**src/rtl/clock_display_driver_pkg.sv**
```systemverilog
// clock_display_driver_pkg: shared digit count, blank code, FSM states and 7-segment decode
package clock_display_driver_pkg;
  localparam int NUM_DIGITS = 6;
  localparam logic [6:0] SEG_BLANK = 7'h7F;
  // {g,f,e,d,c,b,a}, active-low, digits 0..9
  localparam logic [6:0] SEG_TABLE [10] = '{7'h40, 7'h79, 7'h24, 7'h30, 7'h19,
                                            7'h12, 7'h02, 7'h78, 7'h00, 7'h10};
  typedef enum logic [1:0] {ST_IDLE = 2'd0, ST_CONV = 2'd1, ST_COMMIT = 2'd2} state_e;
  function automatic logic [6:0] seg_decode(input logic [3:0] d);
    return d > 4'd9 ? SEG_BLANK : SEG_TABLE[d];
  endfunction
endpackage

```
**src/rtl/clock_display_driver_bin_to_bcd_seq.sv**
```systemverilog
// bin_to_bcd_seq: sequential double-dabble of a 6-bit value into two BCD digits over 6 cycles
// Ports: clk_i/reset_i (async, active-high); start_i loads bin_i and performs the first shift;
//   done_o is high once all six shift/add-3 steps are complete; tens_o/ones_o hold the result.
module bin_to_bcd_seq (
  input  logic       clk_i,
  input  logic       reset_i,
  input  logic       start_i,
  input  logic [5:0] bin_i,
  output logic       done_o,
  output logic [3:0] tens_o,
  output logic [3:0] ones_o
);
  logic [5:0] sr_q;
  logic [3:0] tens_q, ones_q, tens_adj, ones_adj;
  logic [2:0] cnt_q;
  assign tens_adj = tens_q >= 4'd5 ? tens_q + 4'd3 : tens_q;
  assign ones_adj = ones_q >= 4'd5 ? ones_q + 4'd3 : ones_q;
  assign done_o = cnt_q == 3'd6;
  assign tens_o = tens_q;
  assign ones_o = ones_q;
  // the first step needs no add-3 (BCD starts at zero), so it is folded into the load
  always_ff @(posedge clk_i or posedge reset_i) begin
    if (reset_i) begin
      sr_q <= '0;
      tens_q <= '0;
      ones_q <= '0;
      cnt_q <= '0;
    end else if (start_i) begin
      tens_q <= '0;
      ones_q <= {3'b000, bin_i[5]};
      sr_q <= {bin_i[4:0], 1'b0};
      cnt_q <= 3'd1;
    end else if (cnt_q != 3'd0 && cnt_q != 3'd6) begin
      {tens_q, ones_q, sr_q} <= {tens_adj[2:0], ones_adj, sr_q, 1'b0};
      cnt_q <= cnt_q + 3'd1;
    end
  end
endmodule

```
**src/rtl/clock_display_driver.sv**
```systemverilog
// clock_display_driver: latches a time, converts it to BCD and scans six active-low 7-segment digits
// Ports: clk_i/reset_i (async, active-high); hour_i/min_i/sec_i binary time sampled on load_i;
//   blink_i blinks the whole display; busy_o flags a conversion (load_i ignored);
//   an_o one-hot active-low anodes (bit0 = seconds ones); seg_o {g..a} and dp_o active-low.
module clock_display_driver #(
  parameter int SCAN_DIV      = 100_000,
  parameter int BLINK_DIV     = 250,
  parameter bit BLANK_LEADING = 1'b1
) (
  input  logic       clk_i,
  input  logic       reset_i,
  input  logic [4:0] hour_i,
  input  logic [5:0] min_i,
  input  logic [5:0] sec_i,
  input  logic       load_i,
  input  logic       blink_i,
  output logic       busy_o,
  output logic [5:0] an_o,
  output logic [6:0] seg_o,
  output logic       dp_o
);
  import clock_display_driver_pkg::*;
  localparam int SW = SCAN_DIV > 1 ? $clog2(SCAN_DIV) : 1;
  localparam int BW = BLINK_DIV > 1 ? $clog2(BLINK_DIV) : 1;
  state_e state_q;
  logic busy_q, cv_start, cv_done, tick, blank5, phase_q, dp_q, dp_d;
  logic [1:0] fld_q;
  logic [2:0] bit_q, idx_q;
  logic [5:0] sc_q, mn_q, hr_q, cv_bin, an_q, an_d;
  logic [7:0] sec_bcd_q, min_bcd_q;
  logic [3:0] cv_tens, cv_ones, dig;
  logic [3:0] disp_q [NUM_DIGITS];
  logic [SW-1:0] scan_q;
  logic [BW-1:0] blk_q;
  logic [6:0] seg_q, seg_d;
  // one converter serves sec, min, hour in turn; each field owns 6 CONV cycles
  assign cv_start = state_q == ST_CONV && bit_q == 3'd0;
  assign cv_bin = fld_q == 2'd0 ? sc_q : fld_q == 2'd1 ? mn_q : hr_q;
  bin_to_bcd_seq u_bcd (
    .clk_i  (clk_i),
    .reset_i(reset_i),
    .start_i(cv_start),
    .bin_i  (cv_bin),
    .done_o (cv_done),
    .tens_o (cv_tens),
    .ones_o (cv_ones)
  );
  // a field's result is still in the converter when the next field starts, so it is staged then
  always_ff @(posedge clk_i or posedge reset_i) begin
    if (reset_i) begin
      state_q <= ST_IDLE;
      busy_q <= 1'b0;
      fld_q <= '0;
      bit_q <= '0;
      sc_q <= '0;
      mn_q <= '0;
      hr_q <= '0;
      sec_bcd_q <= '0;
      min_bcd_q <= '0;
      disp_q <= '{default: 4'd0};
    end else begin
      case (state_q)
        ST_IDLE: if (load_i) begin
          sc_q <= sec_i;
          mn_q <= min_i;
          hr_q <= {1'b0, hour_i};
          fld_q <= '0;
          bit_q <= '0;
          busy_q <= 1'b1;
          state_q <= ST_CONV;
        end
        ST_CONV: begin
          if (cv_start && fld_q == 2'd1) sec_bcd_q <= {cv_tens, cv_ones};
          if (cv_start && fld_q == 2'd2) min_bcd_q <= {cv_tens, cv_ones};
          bit_q <= bit_q == 3'd5 ? 3'd0 : bit_q + 3'd1;
          fld_q <= bit_q == 3'd5 ? fld_q + 2'd1 : fld_q;
          state_q <= bit_q == 3'd5 && fld_q == 2'd2 ? ST_COMMIT : ST_CONV;
        end
        ST_COMMIT: begin
          if (cv_done) disp_q <= '{sec_bcd_q[3:0], sec_bcd_q[7:4], min_bcd_q[3:0],
                                   min_bcd_q[7:4], cv_ones, cv_tens};
          busy_q <= 1'b0;
          state_q <= ST_IDLE;
        end
        default: state_q <= ST_IDLE;
      endcase
    end
  end
  assign tick = scan_q == SW'(SCAN_DIV - 1);
  assign dig = disp_q[idx_q];
  assign blank5 = BLANK_LEADING && idx_q == 3'd5 && disp_q[5] == 4'd0;
  assign an_d = blank5 || !phase_q ? 6'h3F : ~(6'd1 << idx_q);
  assign seg_d = blank5 ? SEG_BLANK : seg_decode(dig);
  assign dp_d = !(idx_q == 3'd2 || idx_q == 3'd4);
  always_ff @(posedge clk_i or posedge reset_i) begin
    if (reset_i) begin
      scan_q <= '0;
      idx_q <= '0;
      blk_q <= '0;
      phase_q <= 1'b1;
      an_q <= 6'h3F;
      seg_q <= SEG_BLANK;
      dp_q <= 1'b1;
    end else begin
      scan_q <= tick ? '0 : scan_q + 1'b1;
      if (tick) idx_q <= idx_q == 3'd5 ? 3'd0 : idx_q + 3'd1;
      if (!blink_i) begin
        blk_q <= '0;
        phase_q <= 1'b1;
      end else if (tick) begin
        blk_q <= blk_q == BW'(BLINK_DIV - 1) ? '0 : blk_q + 1'b1;
        if (blk_q == BW'(BLINK_DIV - 1)) phase_q <= !phase_q;
      end
      an_q <= an_d;
      seg_q <= seg_d;
      dp_q <= dp_d;
    end
  end
  assign busy_o = busy_q;
  assign an_o = an_q;
  assign seg_o = seg_q;
  assign dp_o = dp_q;
endmodule

```
**config.mk**
```make
export PLATFORM = ihp-sg13g2
export DESIGN_NAME = clock_display_driver
export DESIGN_NICKNAME = d
export VERILOG_FILES = /design/src/rtl/clock_display_driver_pkg.sv /design/src/rtl/clock_display_driver_bin_to_bcd_seq.sv /design/src/rtl/clock_display_driver.sv
export SDC_FILE = /design/constraint.sdc
export NUM_CORES = 1
export LEC_CHECK = 0
export BUFFER_PORTS_ARGS = -buffer_cell sg13g2_buf_2
export CAP_MARGIN = 20
export CORE_MARGIN = 20
export CORE_UTILIZATION = 25
export CTS_CLUSTER_SIZE = 5
export DETAILED_ROUTE_END_ITERATION = 8
export SLEW_MARGIN = 20
export SYNTH_ARGS = -nofsm -noshare
export SYNTH_HDL_FRONTEND = slang
export SYNTH_SLANG_ARGS = --single-unit
```
**constraint.sdc**
```tcl
create_clock -name clk_i -period 6.7 [get_ports clk_i]
set_input_delay 0.335 -clock clk_i [delete_from_list [all_inputs] [get_ports clk_i]]
set_output_delay 0.335 -clock clk_i [all_outputs]
set_load 0.02 [all_outputs]
```
**Yosys cells after proc, flatten, opt, wreduce, memory -nomap -nowiden**

Memories as Yosys holds them, arrays and structs flattened.
Index checks and enable logic that the tools add are counted.

- Bits in registers: 125
- ROM bits: 112
- Input port bits: 21
- Output and inout port bits: 15
- Logic and storage cells: 125
- Memories kept: 1

Memory list:

| name | words | bits a word | read ports | clocked after memory_dff | write ports | line | text |
|---|---|---|---|---|---|---|---|
| (no name shown) | 16 | 7 | 1 | 0 | 0 | clock_display_driver_pkg.sv:10 | `return d > 4'd9 ? SEG_BLANK : SEG_TABLE[d];` |

- Add/sub/neg operators: 8
- Order comparisons: 5
- Equal/unequal tests: 16
- Shifts and indexed selects: 1
- Mux-type cells: 39
- Bitwise operators: 3
- Reductions and logical operators: 26

Operators with widths:

| kind | count |
|---|---|
| $mux W6 | 5 |
| $mux W4 | 7 |
| $mux W7 | 4 |
| $mux W8 | 3 |
| $mux W3 | 6 |
| $add A17 B1 Y17 const B | 1 |
| $eq A17 B17 Y1 const B | 1 |
| $mux W17 | 1 |
| $reduce_and A2 Y1 | 7 |
| $bmux W4 S3 | 1 |
| $eq A3 B3 Y1 const B | 4 |
| $add A3 B1 Y3 const B | 3 |
| $add A8 B1 Y8 const B | 1 |
| $eq A8 B8 Y1 const B | 1 |
| $ge A4 B3 Y1 const B | 2 |
| $mux W2 | 4 |
| $pmux W2 S2 | 2 |
| $logic_and A1 B1 Y1 | 6 |
| $ne A2 B1 Y1 const B | 3 |
| $not A6 Y6 | 1 |
| $pmux W3 S2 | 1 |
| $reduce_bool A2 Y1 | 3 |
| $shl A1 B3 Y6 const A | 1 |
| $ge A5 B5 Y1 const B | 1 |
| other kinds (21) | 29 |

**Longest topological paths before layout**

Gate-level depths: netlist of the first run.

- Word-level depth: 10
- Depth in mapped cells: 9

**By module**

Synthesis of the first run repeated with hierarchy kept, for this count alone.

- Cell total of the unflattened synthesis: 542
- Area, all modules: 10704.6 µm²

By module, submodules not included:

| module | instances | cells each | area an instance (µm²) | seq. area each (µm²) |
|---|---|---|---|---|
| clock_display_driver | 1 | 457 | 9187.9 | 5290.8 |
| bin_to_bcd_seq | 1 | 85 | 1516.8 | 783.8 |

**Least setup slack after synthesis of the first run**

Ideal clock, no wire load.

- Path kind: reg2reg
- Start point: reg scan_q[0]
- End point: reg blk_q[7]
- Setup time: 0.122 ns
- Data arrival time: 1.110 ns
- Required time: 6.578 ns
- Path slack: 5.468 ns
- Stages on the path, launching flop included: 9
- Buffers on the path: 2
- Period minus slack after synthesis: 1.232 ns
- Cell sequence: dfrbpq_1 > and4_1 > buf_8 > nand2_2 > or4_1 > buf_4 > or4_1 > nand4_1 > o21ai_1

- Word-level cells in the longest chain between the ends: 2

RTL lines:

| element | line | text |
|---|---|---|
| from (decl) | clock_display_driver.sv:33 | `logic [SW-1:0] scan_q;` |
| from (signal assigned) | clock_display_driver.sv:105 | `scan_q <= tick ? '0 : scan_q + 1'b1;` |
| $eq A17 B17 Y1 | clock_display_driver.sv:89 | `assign tick = scan_q == SW'(SCAN_DIV - 1);` |
| $ne A2 B1 Y1 (no line) | n/a |  |
| to (signal assigned) | clock_display_driver.sv:111 | `blk_q <= blk_q == BW'(BLINK_DIV - 1) ? '0 : blk_q + 1'b1;` |
| to (decl) | clock_display_driver.sv:34 | `logic [BW-1:0] blk_q;` |

Every way passes these cells.
A chain may end at the register's enable or synchronous reset.

**Worst setup path in the final report of the first run**

- Start point: reg idx_q[1]
- End point: reg seg_q[3], in the netlist seg_o[3]

- Word-level cells in the longest chain between the ends: 10
- Elaborated cells on any way between the ends: 13
- Those cells by class: order compare (1); eq/ne (1); mux (7); bitwise (2); reduce/logical (1); memory (1)

RTL lines:

| element | line | text |
|---|---|---|
| from (decl) | clock_display_driver.sv:28 | `logic [2:0] bit_q, idx_q;` |
| from (signal assigned) | clock_display_driver.sv:106 | `if (tick) idx_q <= idx_q == 3'd5 ? 3'd0 : idx_q + 3'd1;` |
| $not A3 Y4 (implied by the code) | clock_display_driver.sv:90 | `assign dig = disp_q[idx_q];` |
| $bmux W4 S3 | clock_display_driver.sv:90 |  |
| $mux W4 (implied by the code) (2 in a row) | clock_display_driver.sv:90 |  |
| $not A4 Y5 (implied by the code) | clock_display_driver_pkg.sv:10 |  |
| $mem_v2 Z16 W7 | n/a |  |
| $mux W7 (implied by the code) (2 in a row) | clock_display_driver_pkg.sv:10 |  |
| $mux W7 | clock_display_driver_pkg.sv:10 |  |
| $mux W7 * | clock_display_driver.sv:93 | `assign seg_d = blank5 ? SEG_BLANK : seg_decode(dig);` |
| to (signal assigned) | clock_display_driver.sv:115 | `seg_q <= seg_d;` |
| to (decl) | clock_display_driver.sv:35 | `logic [6:0] seg_q, seg_d;` |

Mark *: on every way between the ends. The rest lies on a longest branch, timed or not. The select of a mux whose other input is x is not followed.

==> metrics.csv, run 1 <==
metric,value,unit
synth_compound_area_frac,0.0803,
period_minus_slack,1.61,ns
cp_cell_sequence,buf_1 -> buf_1 -> nand2b_1 -> a21oi_1 -> o21ai_1 -> nand3_1 -> mux2_1 -> a21o_1,
r2r_start,idx_q[1]$_DFFE_PP0P_,
post-dp-hpwl,10800,um
synth_cells,551,
critPathKind,reg2reg,
metal3_usage,0.0622,
syn_avg_cell_area,19.3,um^2
gp_congestion,0.492,
vias_per_cell,6.05,
finalSetupViolCount,0,
start_util,0.258,
htreeDepth,5,
core,41300,um^2
fmax,622,MHz
drtAntennaViolNets,0,
use_metal4,0,
r2r_end,seg_o[3]$_DFF_PP1_,
wl_metal2,7600,um
synth-simple-area-share,0.147,
grt-busiest-layer,Metal2,
antenna_found_initial,0,
track_usage,0.0347,
ys_types,34,
grt_first_pass_wirelength,25000,um
power.leakage,1880,nW
arrival,1.86,ns
num_rows,53,
drv_cap,0,
initialDrtViolationCount,125,
worst_path_max_delay_cell,dfrbpq_1,
vias,3871,
cp_common_cell,buf_1,
synth_xor_area_frac,0.0314,
numPortBuffers,35,
synthMuxAreaShare,0.114,
nWellTaps,0,
rsz0062_at_grt,no,
syn_nets,572,
tritoncts,built,
min_to,mn_q[0]$_DFFE_PP0P_,
route.metal4.wl,159,um
hold_path_class,in2reg,
hold_viol,0,
cts_hold_buf,0,
finalSetupTns,0,ns
cts-resized-gates,0,
cts_root_buf,buf_8,
maxSlewViolCount,0,
synth_top_area_cell,dfrbpq_1,
synth_top_area_frac,0.571,
synthFlopType,dfrbpq_1,
numCtsBuffers,49,
antenna_cells,0,
nNetsFinal,659,
netlist_area,10600,um^2
endpoint_kind,flip-flop,
clock_skew,0.0173,ns
synth_comb_area_leader,simple AND/OR/NAND/NOR gates,
cts.clk_slew.worst_paths,0.02,ns
reg2reg_depth,8,
die_area,60700,um^2
setup.worst_path.start_class,flip-flop,
clk_path_buf_depth,3,
hold_depth,2,
finalCritPeriodShare,0.240,
max_stage_delay,0.25,ns
cp.required,6.95,ns
yosysWarnings,1,
drive_gt1_frac,0.141,
wirelength,15300,um
power_density,205,nW/um^2
synth_seq_area_share,0.571,
drc_errors,0,
dr_wl_metal3,7510,um
clkLatencyLatePin,0.37,ns
gr-usage-metal2,0.0782,
synth.area.top_cells,"dfrbpq_1 57%, mux2_1 11%, o21ai_1 3.4%",
routedWlPerCell,23.9,um
synthToLayoutAreaGrowth,16.4,%
ys_ff_latch,124,
grt_pass1_vias,4080,
stdcell_count,640,
outcome,finished with violations,
slew-limit-headroom,0.791,
drtPass1Iterations,4,
cts_sinks,124,
violations,max-fanout violations,
ir_worst_vdd,0.00311,V
worstHoldStart,min_i[0],
cts_setup_buffers,0,
place_inst,587,
overflow,0,
chipHeight,246,um
cp_max_fo,8,
io_pins,36,
worst_pin_slew,0.525,ns
die_w,246,um
grt_max_degree,17,
fanout_violations,1,
r2r_setup_slack,5.09,ns
==> synth_stat cells (7+ instances only) <==
library cell	count
inv_1	33
mux2_1	67
and2_1	7
nand2b_1	19
nand4_1	8
dfrbpq_1	124
nand3_1	13
buf_1	24
nand2_1	36
o21ai_1	40
buf_2	9
nor2_1	34
nor4_1	12
xnor2_1	9
xor2_1	14
nor3_1	13
nor2b_1	11
a21oi_1	32
==> per-stage QoR <==
stage / total power, W / area (um^2) / utilization / setup WS, ns / hold slack (ns)
after detailed placement: 0.00156 / 10900 / 0.263 / 4.83 / 0.276
after CTS: 0.00256 / 12400 / 0.300 / 5.07 / 0.134
after floorplan: 0.00150 / 10600 / - / 4.03 / 0.259
after global routing: 0.00264 / 12400 / 0.300 / 4.95 / 0.139
after global placement: 0.00156 / 10900 / 0.263 / 4.87 / 0.278
final: 0.00254 / 12400 / 0.300 / 5.09 / 0.160
==> placed cells by master (no fill, tap or decap), drive strengths merged <==
cell    instances
a21o            5
a21oi          32
a221oi          5
a22oi           6
and2            7
and3            2
and4            1
buf           127
dfrbpq        124
inv            37
mux2           67
nand2          38
nand2b         20
nand3          13
nand3b          3
nand4           8
nor2           35
nor2b          11
nor3           14
nor4           13
o21ai          40
or2             4
or3             2
or4             3
xnor2           9
xor2           14
==> cell families (layout without fill, tap and decap cells) <==
kind of cell / after synthesis / count (layout)
xor gates and xnor gates: 23 / 23
DFF: 124 / 124
buffers and inverters: 75 / 164
and+or+nand+nor: 174 / 174
AOI/OAI and AO/OA: 88 / 88
muxes: 67 / 67
==> worst max-delay path, delay by kind of cell, from the launching register on <==
kind                   cells  cell delay, ns
AND/OR/NAND/NOR            2            0.30
flip-flops                 1            0.25
buffers and inverters      2            0.38
AO/OA/AOI/OAI              3            0.41
multiplexers               1            0.16
==> worst max-delay path by stage <==
stage	from	endpoint	slack [ns]
2_1_floorplan	reset_i	an_o[0]$_DFF_PP1_	4.03
3_3_place_gp	reset_i	seg_o[2]$_DFF_PP1_	4.87
3_5_place_dp	reset_i	seg_o[4]$_DFF_PP1_	4.83
4_1_cts	state_q[1]$_DFFE_PP0P_	disp_q[3]$_DFFE_PP0P_	5.07
5_1_grt	idx_q[1]$_DFFE_PP0P_	seg_o[4]$_DFF_PP1_	4.95
6_report	idx_q[1]$_DFFE_PP0P_	seg_o[3]$_DFF_PP1_	5.09
==> sequential cells by signal, indices dropped and copies added, names as in the netlist, 7 cells and up <==
signal / cells
scan_q: 17
disp_q: 24
sec_bcd_q: 8
blk_q: 8
seg_o: 7
min_bcd_q: 8
==> metal layers <==
layer / share of wire / vias up
Metal2: 0.50 / 1696
Metal1: - / 2152
Metal3: 0.49 / 23
Metal5: 0 / -
Metal4: 0.010 / 0
==> area by class of cell <==
cell class                      count  area (um^2)
Fill cell                        2697        28900
Sequential cell                   124         6070
Multi-Input combinational cell    352         3970
Clock buffer                       49         1500
Timing Repair Buffer               78          630
Inverter                           33          180
Clock inverter                      4         21.8
==> power by group <==
part	internal [W]	switching (W)
sequential	0.00119	0.0000715
combinational	0.000152	0.000138
clock	0.000708	0.000278
total	0.00205	0.000487
Power figures use the tool's default switching activity.
==> run 2, diff against run 1 <==
Settings changed: ABC_AREA set to 1.
Clock period 6.7 ns to 1.55 ns, I/O delays scaled along.
==> run 2 against run 1 <==
The flow still finishes with violations (max-fanout violations). Sequential share of layout area is 0.40 points lower. Design area is 0.85% higher. Non-clock buffer count is 34 higher. Sequential cell count stayed put. Area after synthesis is 6.4% lower. Synthesized cell count stayed put. Clock-buffer cell count stayed put. Hold slack better by 0.098 ns. Critical path depth is 1 higher. Critical endpoint is now scan_q[16]$_DFF_PP0_.
==> metrics.csv, run 2 <==
metric,value,unit
worst_pin_slew,0.401,ns
final_cell_mix,"123 x dfrbpq_1, 83 x inv_1, 72 x nand2_1, 54 x o21ai_1, 54 x buf_1",
nFillCells,2519,
initialDrtViolationCount,168,
vias,4116,
drtPass1Iterations,7,
die_area,57400,um^2
synth_cells,551,
antenna_cells,0,
largest_reg_flops,24,
largestRegisters,"disp_q: 24 flops, scan_q: 17 flops",
clkLatencyLatePin,0.36,ns
period_minus_slack,1.44,ns
gp_congestion,0.497,
power_density,888,nW/um^2
grt_max_degree,17,
fanout_violations,1,
p_sw,0.00222,W
clock_skew,0.00444,ns
fmax,695,MHz
yosysMostFrequentCell,dfrbpq_1,
seq_area,6080,um^2
chipHeight,240,um
core,39200,um^2
cp.required,1.79,ns
wirelength,16300,um
hold_viol,0,
syn_nets,572,
cts_sinks,124,
synth_commonest_cells,"124 x dfrbpq_1, 82 x inv_1, 74 x nand2_1",
grt_first_pass_wirelength,26500,um
drv_cap,0,
critPathKind,reg2reg,
tritoncts,built,
largest-register,disp_q,
synth.area.top_cells,"dfrbpq_1 61%, mux2_1 5.8%, nand2_1 5.4%",
syn_avg_cell_area,18.1,um^2
drtAntennaViolNets,0,
synthToLayoutAreaGrowth,25.4,%
track_usage,0.0390,
grt_pass1_vias,4351,
p_clk_frac,0.382,
power.leakage,1750,nW
post-dp-hpwl,11500,um
setup_slack,0.111,ns
power_frac_comb,0.121,
ir_worst_vdd,0.00991,V
place_ws,0.0155,ns
numPortBuffers,35,
nWellTaps,0,
multi_input_area,3350,um^2
finalCritPeriodShare,0.928,
cts_root_buf,buf_8,
numCtsBuffers,49,
outcome,finished with violations,
routedWlPerCell,23.2,um
overflow,0,
cp_max_fo,4,
num_rows,52,
hold_path_class,reg2reg,
vias_per_cell,5.85,
synth_seq_area_share,0.610,
yosysWarnings,1,
start_util,0.254,
violations,max-fanout violations,
netlist_area,9950,um^2
finalSetupViolCount,0,
htreeDepth,5,
drive_gt1_frac,0.146,
io_pins,36,
arrival,1.68,ns
antenna_found_initial,0,
sequentialPowerShare,0.497,
setup.worst_path.start_class,flip-flop,
nNetsFinal,723,
synthFlopType,dfrbpq_1,
internal-power,0.00887,W
die_w,240,um
ys_ff_latch,124,
endpoint_kind,flip-flop,
layout_commonest_cell,dfrbpq_1,
maxSlewViolCount,0,
synth_top_area_frac,0.610,
cts.clk_slew.worst_paths,0.02,ns
synth_top_area_cell,dfrbpq_1,
p_sw_frac,0.200,
slew-limit-headroom,0.840,
finalSetupTns,0,ns
rsz0062_at_grt,no,
ys_types,27,
clk_path_buf_depth,3,
drc_errors,0,
==> run 2: cell types whose count changed after synthesis, sizes merged, moves of 6 or more <==
cell / change
inv: +50
nand2: +38
mux2: -35
buf: -30
nand2b: -17
o21ai: +14
xor2: -13
a21oi: -10
a21o: +6
nand3: +6
nor3: +6
nor4: -6
==> run 2: worst paths after layout <==
kind	cells after the start	end	start	slack (ns)
max	9	scan_q[16]$_DFF_PP0_	scan_q[1]$_DFF_PP0_	0.11
min	1	scan_q[0]$_DFF_PP0_	scan_q[0]$_DFF_PP0_	0.26
max reg2reg	9	scan_q[16]$_DFF_PP0_	scan_q[1]$_DFF_PP0_	0.11
min reg2reg	1	scan_q[0]$_DFF_PP0_	scan_q[0]$_DFF_PP0_	0.26
max in group asynchronous	5	u_bcd.ones_o[0]$_DFFE_PP0P_	reset_i	0.64
min in group asynchronous	3	u_bcd.sr_q[3]$_DFFE_PP0P_	reset_i	0.37
==> run 2: power by group through the flow <==
stage / sequential, W / combinational (W) / clock, W
3_3_place_gp: 0.00555 / 0.00127 / 0
6_report: 0.00551 / 0.00134 / 0.00424
4_1_cts: 0.00552 / 0.00134 / 0.00429
5_1_grt: 0.00558 / 0.00152 / 0.00446
2_1_floorplan: 0.00545 / 0.000972 / 0
3_5_place_dp: 0.00555 / 0.00129 / 0
==> run 2: per-stage QoR <==
step           area, um^2  total power [W]  std cells   util  hold WS, ns
6_report            12500           0.0111        704  0.319        0.258
5_1_grt             12500           0.0116        704  0.319        0.246
4_1_cts             12400           0.0112        698  0.317        0.235
3_5_place_dp        10500          0.00685        623  0.269        0.257
3_3_place_gp        10500          0.00682        623  0.269        0.255
2_1_floorplan        9960          0.00643        551      -        0.181
==> run 2: layer usage <==
layer,track usage,wire [um],up-vias
Metal1,-,-,2240
Metal2,0.0923,8550,1819
Metal3,0.0663,7520,57
Metal4,0,240,0
Metal5,0,0,-
==> run 2: worst max-delay path, cell delays in order, from the launching register on <==
cell	delay [ns]
dfrbpq_1	0.19
nand2_2	0.07
nor3_2	0.11
nand4_1	0.17
nor3_2	0.14
nand4_1	0.18
nor3_2	0.17
nand3_1	0.15
nand2b_2	0.05
nor2b_2	0.09
==> run 2: final cells by class <==
cell class / count / area share
Multi-Input combinational cell: 332 / 0.268
Clock buffer: 49 / 0.120
Inverter: 83 / 0.0368
Timing Repair Buffer: 112 / 0.0860
Sequential cell: 124 / 0.487
Clock inverter: 4 / 0.00174
==> run 2: repair_timing <==
| action | 4_1_cts | 5_1_grt |
|---|---|---|
| endpoints found under the hold margin | 22 | 0 |
| endpoints found under the setup margin | 2 | 25 |
| pin swaps | 2 | 7 |
| setup buffers | 2 | 6 |
| hold buffers | 20 | 0 |
| gates resized for setup | 0 | 7 |
==> run 2: cells by family after synthesis <==
family | after synthesis | share of synthesized area
AOI/OAI and AO/OA | 102 | 0.101
xor gates and xnor gates | 13 | 0.0190
buffers and inverters | 95 | 0.0545
DFF | 124 | 0.610
muxes | 32 | 0.0583
and+or+nand+nor | 185 | 0.157
==> run 3, diff against run 2 <==
Settings changed: CAP_MARGIN 20 to unset, SYNTH_HIERARCHICAL set to 1.
==> run 3 against run 2 <==
Largest cell class unchanged. Global-route usage down 0.088 points. Die area up 1.8%. Power is 0.65% lower. Area after synthesis up 2.2%. The run still ends with max-fanout violations unresolved. Clock-buffer cell count did not move. Cell count is 2.7% higher. Clock power barely moved. Critical path depth fell by 1.
==> metrics.csv, run 3 <==
metric,value,unit
final_cell_mix,"124 x dfrbpq_1, 123 x nand2_1, 83 x inv_1, 50 x o21ai_1, 41 x buf_1",
cp_max_fo,5,
arrival,1.64,ns
grt_max_degree,17,
ir_worst_vdd,0.0163,V
internal-power,0.00883,W
outcome,finished with violations,
largest-register,disp_q,
final_core_util,0.318,
grt_pass1_vias,4337,
synth_commonest_cells,"124 x dfrbpq_1, 123 x nand2_1, 80 x inv_1",
power.leakage,1770,nW
ys_ff_latch,124,
clk_path_buf_depth,3,
p_sw_frac,0.199,
largestRegisters,"disp_q: 24 flops, scan_q: 17 flops",
worst_pin_slew,0.257,ns
die_area,58400,um^2
synth_seq_area_share,0.597,
reg2reg_depth,8,
hold_viol,0,
die_w,242,um
synth.area.top_cells,"dfrbpq_1 60%, nand2_1 8.8%, mux2_1 5.7%",
finalSetupViolCount,0,
cts_root_buf,buf_8,
htreeDepth,5,
num_rows,52,
fanout_violations,1,
r2r_start,scan_q[2]$_DFF_PP0_,
grt_first_pass_wirelength,26400,um
routedWlPerCell,22.1,um
drc_errors,0,
cts.clk_slew.worst_paths,0.02,ns
whs,0.140,ns
clkLatencyLatePin,0.36,ns
critPathKind,reg2reg,
syn_nets,606,
hold_path_class,in2async,
power_frac_comb,0.118,
synth_cells,585,
maxSlewViolCount,0,
vias_per_cell,5.71,
multi_input_area,3550,um^2
finalCritPeriodShare,0.901,
cp.required,1.80,ns
synthFlopType,dfrbpq_1,
overflow,0,
gp_congestion,0.499,
largest_reg_flops,24,
yosysWarnings,4,
cts_sinks,124,
p_sw,0.00219,W
setup_slack,0.154,ns
start_util,0.257,
initialDrtViolationCount,171,
netlist_area,10200,um^2
synth_top_area_frac,0.597,
r2r_end,scan_q[16]$_DFF_PP0_,
syn_avg_cell_area,17.4,um^2
tritoncts,built,
drv_cap,0,
antenna_cells,0,
sequentialPowerShare,0.497,
layout_commonest_cell,dfrbpq_1,
nNetsFinal,742,
endpoint_kind,flip-flop,
fmax,716,MHz
track_usage,0.0381,
post-dp-hpwl,11800,um
r2r_setup_slack,0.15,ns
place_ws,0.136,ns
period_minus_slack,1.40,ns
io_pins,36,
rsz0062_at_grt,no,
core,39500,um^2
power_density,877,nW/um^2
wirelength,16000,um
slew-limit-headroom,0.897,
drive_gt1_frac,0.154,
seq_area,6070,um^2
drtAntennaViolNets,0,
drtPass1Iterations,5,
finalSetupTns,0,ns
nWellTaps,0,
numPortBuffers,35,
synth_top_area_cell,dfrbpq_1,
violations,max-fanout violations,
p_clk_frac,0.384,
antenna_found_initial,0,
chipHeight,242,um
clock_skew,0.00602,ns
setup.worst_path.start_class,flip-flop,
numCtsBuffers,49,
vias,4127,
synthToLayoutAreaGrowth,23.5,%
yosysMostFrequentCell,dfrbpq_1,
nFillCells,2553,
ys_types,29,
run 3: changes by cell type after synthesis, sizes merged, moves of 5 or more:
cell	previous run	this run
a21o	11	4
a22oi	11	4
and2	6	1
nand2	76	127
nand3	19	29
run 3: cell type report:
type,instances,share of cell area
multi-input combinational,367,0.283
timing repair buffer,98,0.0767
sequential,124,0.484
clock buffer,49,0.120
inverter,81,0.0357
clock inverter,4,0.00173
run 3: through the flow:
stage	instance area (um^2)	instances	power [W]
6_report	12600	723	0.0110
5_1_grt	12600	723	0.0115
4_1_cts	12500	722	0.0111
3_5_place_dp	10700	650	0.00678
3_3_place_gp	10700	650	0.00674
2_1_floorplan	10200	585	0.00641
run 3: per-layer routing:
metal   track usage  up-vias  wire (um)
Metal5            0        -          0
Metal3       0.0620       30       7130
Metal2       0.0937     1817       8710
Metal1            -     2280          -
Metal4            0        0        177
run 3: cells by family after synthesis:
kind of cell    Yosys count  synth area share
simple gates            243             0.199
flops                   124             0.597
buf+inv                  94            0.0556
compound gates           79            0.0731
mux                      32            0.0571
xor+xnor                 13            0.0185
run 3: critical path: stages (launching register included):
cell and delay [ns]:
dfrbpq_1 0.20, nand3_1 0.15, nor3_2 0.17, nand4_1 0.20, nor3_2 0.15, nand4_1 0.21
nor3_2 0.11, nor2_1 0.06, nor2_2 0.04
run 3: power by group through the flow:
stage / Clock, W / Sequential (W) / Combinational (W)
2_1_floorplan: 0 / 0.00542 / 0.000994
3_5_place_dp: 0 / 0.00551 / 0.00127
3_3_place_gp: 0 / 0.00550 / 0.00124
4_1_cts: 0.00429 / 0.00548 / 0.00131
6_report: 0.00423 / 0.00548 / 0.00130
5_1_grt: 0.00444 / 0.00553 / 0.00148
run 3: worst max-delay path by stage:
stage	start	end
2_1_floorplan	scan_q[0]$_DFF_PP0_	scan_q[16]$_DFF_PP0_
3_3_place_gp	scan_q[0]$_DFF_PP0_	scan_q[16]$_DFF_PP0_
3_5_place_dp	scan_q[0]$_DFF_PP0_	scan_q[16]$_DFF_PP0_
4_1_cts	scan_q[1]$_DFF_PP0_	scan_q[16]$_DFF_PP0_
5_1_grt	scan_q[1]$_DFF_PP0_	scan_q[16]$_DFF_PP0_
6_report	scan_q[2]$_DFF_PP0_	scan_q[16]$_DFF_PP0_
run 3: repair_timing:
item                                    in CTS  in global routing
hold buffers                                19                  0
resized for setup                            0                  2
endpoints found under the setup margin       0                  4
endpoints found under the hold margin       21                  0
setup buffers                                0                  1
